===== src/rtl/lazarus_pkg.sv =====
// Shared definitions for the game-speed controller: state encodings,
// divider select codes and the level-to-select mapping.
package lazarus_pkg;

    localparam int unsigned LEVEL_W   = 4;
    localparam int unsigned SCORE_W   = 14;
    localparam int unsigned LIVES_W   = 2;
    localparam int unsigned HIT_CNT_W = 8;
    localparam int unsigned SEL_W     = 4;

    typedef enum logic [1:0] {
        ST_IDLE  = 2'b00,
        ST_RUN   = 2'b01,
        ST_PAUSE = 2'b10,
        ST_OVER  = 2'b11
    } gameState_e;

    localparam logic [SEL_W-1:0] SEL_SLOW = 4'd0;
    localparam logic [SEL_W-1:0] SEL_TEST = 4'd1;
    localparam logic [SEL_W-1:0] SEL_BASE = 4'd2;

    localparam int unsigned SCORE_MAX_DEF = 9999;

    // Level 0 uses the slowest rate; level k maps to code k+1, skipping the test rate.
    function automatic logic [SEL_W-1:0] levelToSel(input logic [LEVEL_W-1:0] lvl);
        if (lvl == '0) begin
            return SEL_SLOW;
        end
        return SEL_BASE + SEL_W'(lvl - LEVEL_W'(1));
    endfunction

endpackage


===== src/rtl/level_ctrl_rise_detect.sv =====
// Registers a level input and flags the cycle in which it goes from low to high.
module rise_detect
    import lazarus_pkg::*;
(
    input  logic Clk,
    input  logic Rst,
    input  logic D,
    output logic Rise_c
);

    logic dQ;

    always_ff @(posedge Clk) begin
        if (Rst) begin
            dQ <= 1'b0;
        end else begin
            dQ <= D;
        end
    end

    assign Rise_c = D & ~dQ;

endmodule


===== src/rtl/level_ctrl.sv =====
// Game-speed controller: game state machine, hit/level/lives/score tracking,
// and step-enable generation from the divider's slow square wave.
module level_ctrl
    import lazarus_pkg::*;
#(
    parameter int unsigned HITS_PER_LEVEL = 10,
    parameter int unsigned MAX_LEVEL      = 9,
    parameter int unsigned START_LEVEL    = 0,
    parameter int unsigned LIVES_INIT     = 3,
    parameter int unsigned SCORE_MAX      = SCORE_MAX_DEF
) (
    input  logic               Clk,
    input  logic               Rst,
    input  logic               Start,
    input  logic               Pause,
    input  logic               Hit,
    input  logic               Miss,
    input  logic               Tick,
    output logic [SEL_W-1:0]   LevelSel,
    output logic [LEVEL_W-1:0] Level,
    output logic [SCORE_W-1:0] Score,
    output logic [LIVES_W-1:0] Lives,
    output logic [1:0]         State,
    output logic               StepEn,
    output logic               LevelUp,
    output logic               GameOver
);

    gameState_e             curState;
    logic [HIT_CNT_W-1:0]   hitCnt;
    logic                   tickRise;

    rise_detect u_tickEdge (
        .Clk    (Clk),
        .Rst    (Rst),
        .D      (Tick),
        .Rise_c (tickRise)
    );

    assign State = curState;

    always_ff @(posedge Clk) begin
        if (Rst) begin
            curState <= ST_IDLE;
            Level    <= LEVEL_W'(START_LEVEL);
            Score    <= '0;
            Lives    <= LIVES_W'(LIVES_INIT);
            hitCnt   <= '0;
            LevelSel <= levelToSel(LEVEL_W'(START_LEVEL));
            StepEn   <= 1'b0;
            LevelUp  <= 1'b0;
            GameOver <= 1'b0;
        end else begin
            StepEn   <= (curState == ST_RUN) && tickRise;
            LevelUp  <= 1'b0;
            // Rewriting the same code each cycle keeps the divider from re-syncing.
            LevelSel <= levelToSel(Level);

            case (curState)
                ST_IDLE, ST_OVER: begin
                    if (Start) begin
                        curState <= ST_RUN;
                        Level    <= LEVEL_W'(START_LEVEL);
                        Score    <= '0;
                        Lives    <= LIVES_W'(LIVES_INIT);
                        hitCnt   <= '0;
                        GameOver <= 1'b0;
                    end
                end

                ST_RUN: begin
                    if (Hit) begin
                        if (Score < SCORE_W'(SCORE_MAX)) begin
                            Score <= Score + SCORE_W'(1);
                        end
                        if (hitCnt == HIT_CNT_W'(HITS_PER_LEVEL - 1)) begin
                            hitCnt <= '0;
                            if (Level < LEVEL_W'(MAX_LEVEL)) begin
                                Level   <= Level + LEVEL_W'(1);
                                LevelUp <= 1'b1;
                            end
                        end else begin
                            hitCnt <= hitCnt + HIT_CNT_W'(1);
                        end
                    end

                    if (Miss && (Lives != '0)) begin
                        Lives <= Lives - LIVES_W'(1);
                    end

                    // Losing the last life outranks a simultaneous pause request.
                    if (Miss && (Lives == LIVES_W'(1))) begin
                        curState <= ST_OVER;
                        GameOver <= 1'b1;
                    end else if (Pause) begin
                        curState <= ST_PAUSE;
                    end
                end

                ST_PAUSE: begin
                    if (Pause) begin
                        curState <= ST_RUN;
                    end
                end
            endcase
        end
    end

endmodule

===== config.mk =====
export PLATFORM = ihp-sg13g2
export DESIGN_NAME = level_ctrl
export DESIGN_NICKNAME = d
export VERILOG_FILES = /design/src/rtl/lazarus_pkg.sv /design/src/rtl/level_ctrl_rise_detect.sv /design/src/rtl/level_ctrl.sv
export SDC_FILE = /design/constraint.sdc
export NUM_CORES = 1
export LEC_CHECK = 0
export BUFFER_PORTS_ARGS = -buffer_cell sg13g2_buf_2
export CAP_MARGIN = 20
export CORE_MARGIN = 20
export CORE_UTILIZATION = 41
export CTS_BUF_LIST = sg13g2_buf_16
export CTS_CLUSTER_SIZE = 6
export DETAILED_ROUTE_END_ITERATION = 10
export GPL_TIMING_DRIVEN = 0
export MAX_ROUTING_LAYER = Metal4
export PLACE_DENSITY_LB_ADDON = 0.2
export SKIP_CTS_REPAIR_TIMING = 1
export SKIP_LAST_GASP = 1
export SLEW_MARGIN = 20
export SYNTH_ARGS = -nofsm -noshare
export SYNTH_HDL_FRONTEND = slang
export SYNTH_SLANG_ARGS = --single-unit

===== constraint.sdc =====
create_clock -name Clk -period 1.6 [get_ports Clk]
set_input_delay 0.32 -clock Clk [delete_from_list [all_inputs] [get_ports Clk]]
set_output_delay 0.32 -clock Clk [all_outputs]
set_load 0.005 [all_outputs]

# After elaboration in Yosys (flattened, before gate mapping)
# Cells that the tools add are included.
[word_totals]
input_bits = 7
out_inout_bits = 29
ff_bits = 38
word_cells = 81
[classes]
muxes = 29
eq_ne = 14
reduce_logical = 15
n_bitwise = 5
add_sub_neg = 6
n_lt_le_gt_ge = 2
[ops]
columns = ["operator", "count"]
rows = [
  ["$mux 14", 3],
  ["$pmux 14 s2", 1],
  ["$mux 4", 6],
  ["$mux 8", 3],
  ["$pmux 8 s2", 1],
  ["$add 14x1->14 const B", 1],
  ["$lt 14x14->1 const B", 1],
  ["$mux 2", 6],
  ["$reduce_and 3->1", 4],
  ["$ne 2x1->1 const B", 5],
  ["$add 8x1->8 const B", 1],
  ["$eq 8x4->1 const B", 1],
  ["$pmux 4 s2", 1],
  ["$ne 2x2->1 const B", 3],
  ["$pmux 2 s3", 1],
  ["$mux 1", 5],
  ["$reduce_and 5->1", 1],
  ["$add 2x4->4 const A", 1],
  ["$add 4x1->4 const B", 1],
  ["$eq 2x1->1 const B", 2],
  ["$eq 2x2->1 const B", 2],
  ["$logic_not 4->1", 1],
  ["$lt 4x4->1 const B", 1],
  ["$not 1->1", 4],
  ["other kinds (12)", 15],
]

# Longest topological paths before layout
# Gate-level depths: netlist (run 1).
[depth]
word_depth = 5
mapped_depth = 8
depth_no_buf = 5

# Hierarchy
# From an unflattened synthesis (run 1), not the netlist that was laid out.
[hier_totals]
cells_unflattened = 232
hier_area_um2 = 3755.8
[modules_own_cells]
columns = ["module", "cells_each", "seq_area_each_um2", "area_each_um2", "n_inst"]
rows = [
  ["level_ctrl", 228, 1812.6, 3674.2, 1],
  ["rise_detect", 4, 49.0, 81.6, 1],
]

# Worst setup path after synthesis (run 1)
# OpenSTA, ideal clock, no wires.
[synth_path]
path_kind = "in2reg"
start = "in Start"
end = "reg Score[13]"
stages = 8
t_required_ns = 1.470
path_buffers = 3
arrival_ns = 1.050
setup_ns = 0.130
path_slack_ns = 0.420
cell_sequence = "buf_8 mux2_2 a21oi_2 a221oi_1 buf_4 buf_8 nand4_1 o21ai_1"
[synth_between]
elab_chain_cells = 2
[synth_lines]
columns = ["item", "line", "text"]
rows = [
  ["start, declared", "level_ctrl.sv:14", "input logic Start,"],
  ["$ne 2x2->1 (no source line)", "n/a", ""],
  ["$reduce_and 4->1 (no source line)", "n/a", ""],
  ["end signal, assigned", "level_ctrl.sv:74", "Score <= Score + SCORE_W'(1);"],
  ["end, declared", "level_ctrl.sv:21", "output logic [SCORE_W-1:0] Score,"],
]
# Every way passes these cells.
# A chain may end at the register's enable or synchronous reset.

# Worst setup path after layout (run 1)
# Ends and elaborated chain as after synthesis.

==> results of run 1 <==
[through the flow]
step | std cells | area, sq um | hold slack (ps) | total power, uW
3_3_place_gp | 295 | 4278 | 222.6 | 1447
4_1_cts | 313 | 4748 | 230.4 | 2606
2_1_floorplan | 261 | 3970 | 218.1 | 1409
3_5_place_dp | 302 | 4329 | 224.1 | 1457
6_report | 313 | 4752 | 230.9 | 2584
5_1_grt | 313 | 4752 | 251.3 | 2662
[layout make-up]
class / count / area share [%]
repair buffers: 41 / 7.637
tie cells: 38 / 5.804
multi-input cells: 159 / 33.60
clock inverters: 2 / 0.2291
clock buffers: 9 / 8.591
plain buffers: 11 / 3.207
inverters: 15 / 1.756
flip-flops and latches: 38 / 39.18
[layout by cell type, fill, tap and decap left out, types with 5 or more instances in the layout]
cell type and instances:
buf_2 36, a21oi_1 23, nand4_1 5, buf_16 9
nand2_1 13, nor2b_1 7, a21o_1 11, nand3_1 16
buf_1 11, nor2_1 20, xnor2_1 6, and2_1 9
o21ai_1 10, nand2b_1 6, inv_1 16, tiehi 38
dfrbpq_1 38, xor2_1 5, nor3_1 8
[logic make-up (layout without fill, tap and decap cells)]
family | count (synthesis) | count (layout) | synth area share (%)
AO/OA/AOI/OAI | 46 | 46 | 12.65
flip-flops | 38 | 38 | 50.29
XOR/XNOR | 11 | 11 | 4.314
other | 1 | 38 | 0.1961
multiplexers | 4 | 4 | 2.010
buffers and inverters | 26 | 78 | 6.373
AND/OR/NAND/NOR | 98 | 98 | 24.17
[metal layers]
metal | part of all wire (%) | routed length, microns
Metal2 | 55 | 3597
Metal3 | 45 | 2944
Metal4 | 0.82 | 54
Metal5 | 0 | 0
[worst register-to-register path: stages (launching register included)]
cell and delay, ps:
dfrbpq_1 260, mux2_2 230, a21oi_2 160, a221oi_1 70, buf_4 120, buf_8 80
buf_2 110, a21o_1 130, a21oi_1 60
[power by group through the flow]
| stage | registers (uW) | logic [uW] | clock network [uW] |
|---|---|---|---|
| 2_1_floorplan | 1320 | 93.8 | 0 |
| 3_3_place_gp | 1320 | 128 | 0 |
| 3_5_place_dp | 1320 | 137 | 0 |
| 4_1_cts | 1310 | 137 | 1160 |
| 5_1_grt | 1310 | 154 | 1200 |
| 6_report | 1310 | 139 | 1130 |
[path summary, 6_finish.rpt]
check	startpoint	to	slack (ps)	depth (start not counted)
max reg2reg	State[0]	Score[4]	250	8
min	u_tickEdge.dQ	StepEn	230	1
max	Start	Score[13]	160	10
min reg2reg	u_tickEdge.dQ	StepEn	230	1
[flip-flops by register name (all words and copies together), names as in the netlist]
| name | count |
|---|---|
| State | 2 |
| u_tickEdge.dQ | 1 |
| GameOver | 1 |
| Lives | 2 |
| LevelUp | 1 |
| Level | 4 |
| StepEn | 1 |
| hitCnt | 8 |
| LevelSel | 4 |
| Score | 14 |
==> run_results.csv, run 1 <==
group,metric,value,unit
place,portBuffers,34,
pwr,clockPowerShare,43.9,%
place,place_hpwl,5.152,mm
detailed_routing,drt_iter0_drc,90,
setup_path,crit_family,"buffers and inverters",
run,drv_cap,0,
setup_path,crit_path_frequent_cell,"buf_8",
clock_tree,clkTransAtPathRegs,20,ps
detailed_routing,dr.pass1.iters,4,
setup_path,end_kind,"flop",
timing,tightest_slew,261.9,ps
setup_path,slowest_stage,"mux2_2",
setup_path,required,1620,ps
detailed_routing,ant_nets,0,
detailed_routing,drc_errors,0,
cells_and_area,diodes,0,
cells_and_area,final_util,55.39,%
synth,synth_top_area_share,50.29,%
setup_path,crit_path_start_kind,"primary input",
place,place_congestion,0.6080,
die,start_util,43.15,%
clock_tree,clockRootBuffer,"buf_16",
timing,slew_headroom,89.56,%
timing,setup_tns,0,ps
grt,antenna_found_initial,0,
pwr,p_per_area,543.7,nW/um^2
pwr,p_leak,0.2704,uW
timing,maxSlewViolCount,0,
synth,synth_seq_cells,38,
clock_tree,numCtsBuffers,9,
synth,syn_avg_cell_area,16.52,sq um
setup_path,arrival,1460,ps
cells_and_area,filler_cell_count,459,
pwr,p_comb_share,5.4,%
grt,grt.overflow.total,0,
timing,period_needed,1444,ps
pwr,p_int,2176,uW
min_path,hold_path.class,"reg2reg",
timing,clock.fmax,692.6,MHz
setup_path,crit_path_max_fanout,8,
detailed_routing,viasPerCell,5.291,
synth,ys.flop_type,"dfrbpq_1",
cells_and_area,drive_gt1_share,17.57,%
pwr,peakVddDrop,2573,uV
grt,grtUsagemetal2,13.06,%
clock_tree,clk_latency,160,ps
grt,grt_pass1_vias,1696,
cells_and_area,syn_to_final_growth,28.38,%
die,die-area,18230,sq um
synth,netlist_top_cells_area,"dfrbpq_1 (50%), a21oi_1 (5.6%), nand3_1 (3.9%)",
timing,setup_viol,0,
grt,grt_max_degree,9,
die,core_area,8578,sq um
status,status,"complete, no violations",
cells_and_area,register_area,1862,sq um
timing,grt_setup_unrepaired,"false",
die,die_h,135.0,microns
die,taps,0,
die,rows,24,
synth,ys_seq_area_share,50.29,%
setup_path,critical_path_buf_inv_count,5,
pwr,pwr-share-seq,50.7,%
clock_tree,cts_tree,"built",
timing,period_share,90.25,%
timing,setup_ws,156.1,ps
timing,drv_fanout,0,
synth,synth_cell_types,32,
grt,grt_usage,7.215,%
clock_tree,htree_levels,3,
place,dp_slack,-86.22,ps
setup_path,cpPeakStageDelay,160,ps
timing,skew,1.250,ps
detailed_routing,wire_per_inst,21.07,microns
grt,top_usage_layer,"Metal2",
cells_and_area,final_nets,320,
synth,synth_most_common_cell,"dfrbpq_1",
pwr,swShare,15.75,%
synth,ys_top_cells_by_count,"dfrbpq_1 (38), a21oi_1 (23), nor2_1 (20), nand3_1 (16), inv_1 (14)",
clock_tree,cts_max_path_buffers,2,
die,io_pins,36,
synth,yosysTopAreaCell,"dfrbpq_1",
grt,gr-usage-metal3,8.244,%
synth,yosys_warnings,1,
timing,hold_viol_final,0,
clock_tree,clock-sinks,38,
grt,grt_pass1_wl,10.45,mm
detailed_routing,wl,6.596,mm
pwr,switchingPower,407.0,uW
setup_path,crit_chain,"buf_8 > buf_1 > mux2_2 > a21oi_2 > a221oi_1 > buf_4 > buf_8 > buf_2 > nand4_1 > o21ai_1",
synth,syn-instance-count,224,
synth,synth_area,3701,sq um
cells_and_area,multi_input_area,1597,sq um
detailed_routing,vias,1656,
setup_path,critPathKind,"in2reg",
grt,use_metal4,0,%
die,die_x,135.0,microns
(Power assumes the default switching activity.)
==> run 2, diff against run 1 <==
ABC_AREA = 1   (was default)
==> run 2 against run 1 <==
  * Die area down 2.2%
  * Combinational power rose to 2.7 times the previous value
  * Total power up 14%
  * Cell area shrank 2.3%
  * Sequential cell count did not move
  * Critical endpoint is now Score[7]
  * Setup slack worse by 49 ps
  * Global-route usage rose by 0.31 points
  * Sequential share of layout area grew 0.93 points
  * Hold slack gained 19 ps
  * Sequential power grew 8%
==> run_results.csv, run 2 <==
group,metric,value,unit
clock_tree,numCtsBuffers,9,
grt,grt_pass1_vias,1712,
detailed_routing,vias,1686,
setup_path,crit_path_max_fanout,8,
run,drv_cap,0,
setup_path,critPathKind,"reg2reg",
timing,slew_headroom,88.97,%
synth,ys.flop_type,"dfrbpq_1",
clock_tree,clock-sinks,38,
clock_tree,cts_tree,"built",
cells_and_area,layout_common_cells,"nor2_1 (43), dfrbpq_1 (38), tiehi (38), buf_2 (38), nand2_1 (32)",
setup_path,crit_chain,"nor2b_2 > buf_2 > nand2_2 > inv_2 > nor2_2 > inv_4 > buf_2 > nand2_2 > buf_4 > buf_1 > o21ai_1 > nor2_1",
cells_and_area,design_area,4641,sq um
clock_tree,clkTransAtPathRegs,20,ps
pwr,p_leak,0.2597,uW
clock_tree,htree_levels,3,
clock_tree,cts_max_path_buffers,2,
setup_path,slowest_stage,"dfrbpq_1",
synth,ys_top_cells_by_count,"nor2_1 (43), dfrbpq_1 (38), nand2_1 (32), inv_1 (27), a21oi_1 (21)",
grt,grt_max_degree,9,
cells_and_area,multi_input_area,1486,sq um
synth,netlist_top_cells_area,"dfrbpq_1 (52%), nor2_1 (8.7%), nand2_1 (6.5%)",
die,taps,0,
timing,tightest_slew,276.7,ps
die,die_x,133.5,microns
die,io_pins,36,
timing,skew,2.870,ps
cells_and_area,largest_register_ffs,14,
pwr,clockPowerShare,38.6,%
detailed_routing,ant_nets,0,
detailed_routing,drc_errors,0,
detailed_routing,wl,6.506,mm
synth,yosys_warnings,1,
setup_path,required,1640,ps
synth,synthSimpleGateAreaFrac,30.20,%
status,status,"complete, no violations",
pwr,pwr-share-seq,48.5,%
pwr,switchingPower,583.4,uW
detailed_routing,wire_per_inst,19.60,microns
synth,ys_seq_area_share,51.90,%
setup_path,cpPeakStageDelay,210,ps
timing,drv_fanout,0,
synth,syn_avg_cell_area,14.76,sq um
timing,maxSlewViolCount,0,
pwr,p_per_area,632.5,nW/um^2
synth,synth_seq_cells,38,
place,dpl_cell_area,4217,sq um
timing,clock.fmax,669.7,MHz
cells_and_area,final_nets,339,
detailed_routing,drt-metal2-wl,3.640,mm
place,dp_cells,321,
setup_path,r2r_setup_slack,110,ps
setup_path,crit_family,"buffers and inverters",
synth,yosysTopAreaCell,"dfrbpq_1",
die,core_area,8448,sq um
synth,synth_area,3587,sq um
grt,grt_pass1_wl,10.31,mm
cells_and_area,drive_gt1_share,19.58,%
pwr,swShare,19.87,%
setup_path,crit_path_start_kind,"flop",
synth,synth_top_area_share,51.90,%
synth,synth_most_common_cell,"nor2_1",
synth,synth_cell_types,29,
cells_and_area,mostFrequentLayoutCell,"nor2_1",
setup_path,end_kind,"flop",
detailed_routing,drt_iter0_drc,86,
pwr,peakVddDrop,5059,uV
grt,grt_usage,7.521,%
place,place_congestion,0.5898,
cells_and_area,reg_top3,"Score: 14 flops, hitCnt: 8 flops",
detailed_routing,route.metal4.wl,70,microns
setup_path,critical_path_buf_inv_count,6,
die,start_util,42.46,%
clock_tree,clockRootBuffer,"buf_16",
setup_path,arrival,1530,ps
cells_and_area,syn_to_final_growth,29.39,%
min_path,hold_path.class,"reg2reg",
synth,muxShareOfSynthArea,0,%
timing,setup_viol,0,
die,die-area,17830,sq um
clock_tree,clk_latency,160,ps
cells_and_area,filler_cell_count,493,
timing,grt_setup_unrepaired,"false",
cells_and_area,register_area,1862,sq um
pwr,p_int,2352,uW
detailed_routing,viasPerCell,5.078,
pwr,p_comb_share,12.9,%
cells_and_area,top_register,"Score",
detailed_routing,dr.pass1.iters,4,
synth,syn-instance-count,243,
timing,period_needed,1493,ps
timing,hold_viol_final,0,
grt,grt.overflow.total,0,
cells_and_area,diodes,0,
die,die_h,133.5,microns
setup_path,ff2ff_path_depth,12,
die,rows,24,
min_path,min_path_cells,1,
synth,synth_xor_area_share,1.619,%
grt,antenna_found_initial,0,
place,portBuffers,35,
cells_and_area,final_cell_count_no_fill,332,
synth,synth_comb_area_leader,"simple AND/OR/NAND/NOR gates",
synth,synth_compound_area_share,9.611,%
detailed_routing,dr_wl_metal3,2.796,mm
place,place_hpwl,5.138,mm
timing,period_share,93.33,%
setup_path,path_depth,12,
run 2: cells by family after synthesis:
logic type                count (synthesis)
other                                     1
buffers and inverters                    35
xor gates and xnor gates                  4
AOI/OAI and AO/OA                        38
DFF                                      38
and+or+nand+nor                         127
run 2: worst paths after layout:
check / startpoint / endpoint
setup / recovery: State[0] / Score[7]
hold / removal: u_tickEdge.dQ / StepEn
setup reg to reg: State[0] / Score[7]
hold reg to reg: u_tickEdge.dQ / StepEn
run 2: power by group through the flow:
stage | logic, uW | registers, uW | clock network, uW
after floorplan | 242 | 1420 | 0
after global placement | 356 | 1430 | 0
after detailed placement | 377 | 1430 | 0
after CTS | 378 | 1420 | 1160
after global routing | 421 | 1430 | 1190
final | 379 | 1420 | 1130
run 2: cell type report:
type	instances	area share (%)
Inverter	31	3.870
Clock buffer	9	8.796
Sequential cell	38	40.11
Multi-Input combinational cell	169	32.02
Buffer	4	1.134
Timing Repair Buffer	41	7.897
Tie cell	38	5.942
Clock inverter	2	0.2346
run 2: layer usage:
layer	vias to the layer above	part of all wire, %	global-route usage, %
Metal2	721	56	14.21
Metal1	949	-	-
Metal5	-	0	-
Metal3	16	43	8.136
Metal4	0	1.1	0
run 2: worst register-to-register path: stages (launching register included):
cell and delay [ps]:
dfrbpq_1 210, nor2b_2 150, buf_2 160, nand2_2 60
inv_2 40, nor2_2 60, inv_4 30, buf_2 120
nand2_2 100, buf_4 100, buf_1 160, o21ai_1 120
nor2_1 60
run 2: metrics by stage:
step	hold slack [ps]	utilization (%)	total power (uW)	setup slack [ps]	setup TNS, ps
2_1_floorplan	224.2	-	1666	535.9	0
3_3_place_gp	241.3	49.40	1786	289.6	0
3_5_place_dp	248.1	49.91	1809	-89.38	-527.8
4_1_cts	251.3	54.88	2961	-95.09	-560.1
5_1_grt	259.4	54.94	3042	25.96	0
6_report	250.3	54.94	2936	106.7	0
==> run 3, diff against run 2 <==
RECOVER_POWER = 50   (was default)
==> run 3 against run 2 <==
  * Fmax grew 0.77%
  * Register-to-register slack about the same
  * Die area stayed put
  * Highest routed layer unchanged
  * Cell area shrank 1.1%
==> run_results.csv, run 3 (synthesis gave the netlist of run 2 again) <==
group,metric,value,unit
pwr,peakVddDrop,7358,uV
setup_path,crit_path_max_fanout,8,
timing,tightest_slew,276.6,ps
detailed_routing,drt_iter0_drc,71,
timing,period_share,92.62,%
pwr,switchingPower,580.7,uW
grt,grt.overflow.total,0,
pwr,p_total,2921,uW
place,portBuffers,35,
detailed_routing,wire_per_inst,19.46,microns
clock_tree,clock-sinks,38,
cells_and_area,diodes,0,
pwr,pwr-share-seq,48.7,%
status,status,"complete, no violations",
detailed_routing,dr.pass1.iters,4,
timing,grt_setup_unrepaired,"false",
grt,grt_pass1_wl,10.31,mm
detailed_routing,ant_nets,0,
die,start_util,42.46,%
timing,hold_viol_final,0,
detailed_routing,drc_errors,0,
cells_and_area,top_register,"Score",
setup_path,r2r_setup_slack,120,ps
grt,grt_usage,7.521,%
die,io_pins,36,
timing,skew,2.935,ps
clock_tree,clk_latency,160,ps
pwr,p_int,2340,uW
min_path,min_path_cells,1,
setup_path,end_kind,"flop",
setup_path,r2r_start,"State[0]",
detailed_routing,wl,6.462,mm
min_path,hold_path.class,"reg2reg",
setup_path,startpoint,"State[0]",
timing,slew_headroom,88.97,%
detailed_routing,vias,1699,
die,die-area,17830,sq um
timing,period_needed,1482,ps
die,taps,0,
clock_tree,numCtsBuffers,9,
clock_tree,htree_levels,3,
pwr,p_leak,0.2605,uW
timing,setup_tns,0,ps
cells_and_area,final_nets,339,
clock_tree,cts_tree,"built",
setup_path,reg2reg_to,"Score[7]",
clock_tree,clkTransAtPathRegs,20,ps
cells_and_area,largest_register_ffs,14,
timing,drv_fanout,0,
cells_and_area,layout_common_cells,"nor2_1 (43), dfrbpq_1 (38), tiehi (38)",
timing,setup_viol,0,
run,drv_cap,0,
pwr,p_comb_share,12.5,%
timing,clock.fmax,674.8,MHz
setup_path,crit_path_start_kind,"flop",
setup_path,arrival,1520,ps
grt,antenna_found_initial,0,
pwr,swShare,19.88,%
cells_and_area,drive_gt1_share,10.84,%
min_path,hp-start,"u_tickEdge.dQ",
cells_and_area,syn_to_final_growth,27.92,%
setup_path,critPathKind,"reg2reg",
pwr,p_per_area,636.6,nW/um^2
cells_and_area,reg_top3,"Score: 14 flops, hitCnt: 8 flops",
place,place_hpwl,5.138,mm
die,rows,24,
place,place_congestion,0.5898,
timing,maxSlewViolCount,0,
clock_tree,cts_max_path_buffers,2,
detailed_routing,viasPerCell,5.117,
setup_path,ff2ff_path_depth,12,
cells_and_area,mostFrequentLayoutCell,"nor2_1",
die,die_x,133.5,microns
grt,grt_pass1_vias,1712,
die,core_area,8448,sq um
min_path,hold_end,"StepEn",
setup_path,required,1640,ps
clock_tree,clockRootBuffer,"buf_16",
grt,grt_max_degree,9,
pwr,clockPowerShare,38.8,%
die,die_h,133.5,microns
run 3: changes by cell type in the layout (fill, tap and decap cells not counted):
cell   delta
buf_1    +29
buf_2    -29
run 3: cell type report:
| type | instances | area [sq um] |
|---|---|---|
| multi-input cells | 169 | 1486 |
| plain buffers | 4 | 52.62 |
| clock buffers | 9 | 408.2 |
| fillers | 498 | 3859 |
| inverters | 31 | 179.6 |
| tie cells | 38 | 275.8 |
| flip-flops and latches | 38 | 1862 |
| repair buffers | 41 | 313.9 |
| clock inverters | 2 | 10.89 |
run 3: power by group through the flow:
stage / logic [uW] / clock network (uW) / registers [uW]
2_1_floorplan: 242 / 0 / 1420
3_5_place_dp: 377 / 0 / 1430
3_3_place_gp: 356 / 0 / 1430
6_report: 366 / 1130 / 1420
5_1_grt: 409 / 1190 / 1430
4_1_cts: 378 / 1160 / 1420
run 3: layer usage:
metal | vias to the layer above | wire, microns | GRT usage [%]
Metal1 | 949 | - | -
Metal2 | 736 | 3588 | 14.21
Metal3 | 14 | 2794 | 8.136
Metal4 | 0 | 79 | 0
Metal5 | - | 0 | -
run 3: per-stage QoR:
stage	hold slack (ps)	std cells	utilization, %	setup WS, ps	cell area, sq um
detailed placement	248.1	321	49.91	-89.38	4217
CTS	251.3	332	54.88	-95.09	4636
floorplan	224.2	280	-	535.9	3856
global placement	241.3	315	49.40	289.6	4173
finish	251.4	332	54.32	118.1	4589
global route	259.4	332	54.32	27.42	4589
run 3: how the worst max path moves through the flow:
stage          endpoint  slack (ps)  cells past startpoint
2_1_floorplan  Level[0]         540                      8
3_3_place_gp   Level[3]         290                      9
3_5_place_dp   Score[7]         -90                     13
4_1_cts        Score[7]        -100                     13
5_1_grt        Score[7]          30                     12
6_report       Score[7]         120                     12
run 3: critical path: stages, from the launching register on:
cell and delay (ps):
dfrbpq_1 210, nor2b_2 150, buf_2 160, nand2_2 60, inv_2 40, nor2_2 60
inv_4 30, buf_2 120, nand2_2 100, buf_4 100, buf_1 150, o21ai_1 120
nor2_1 60
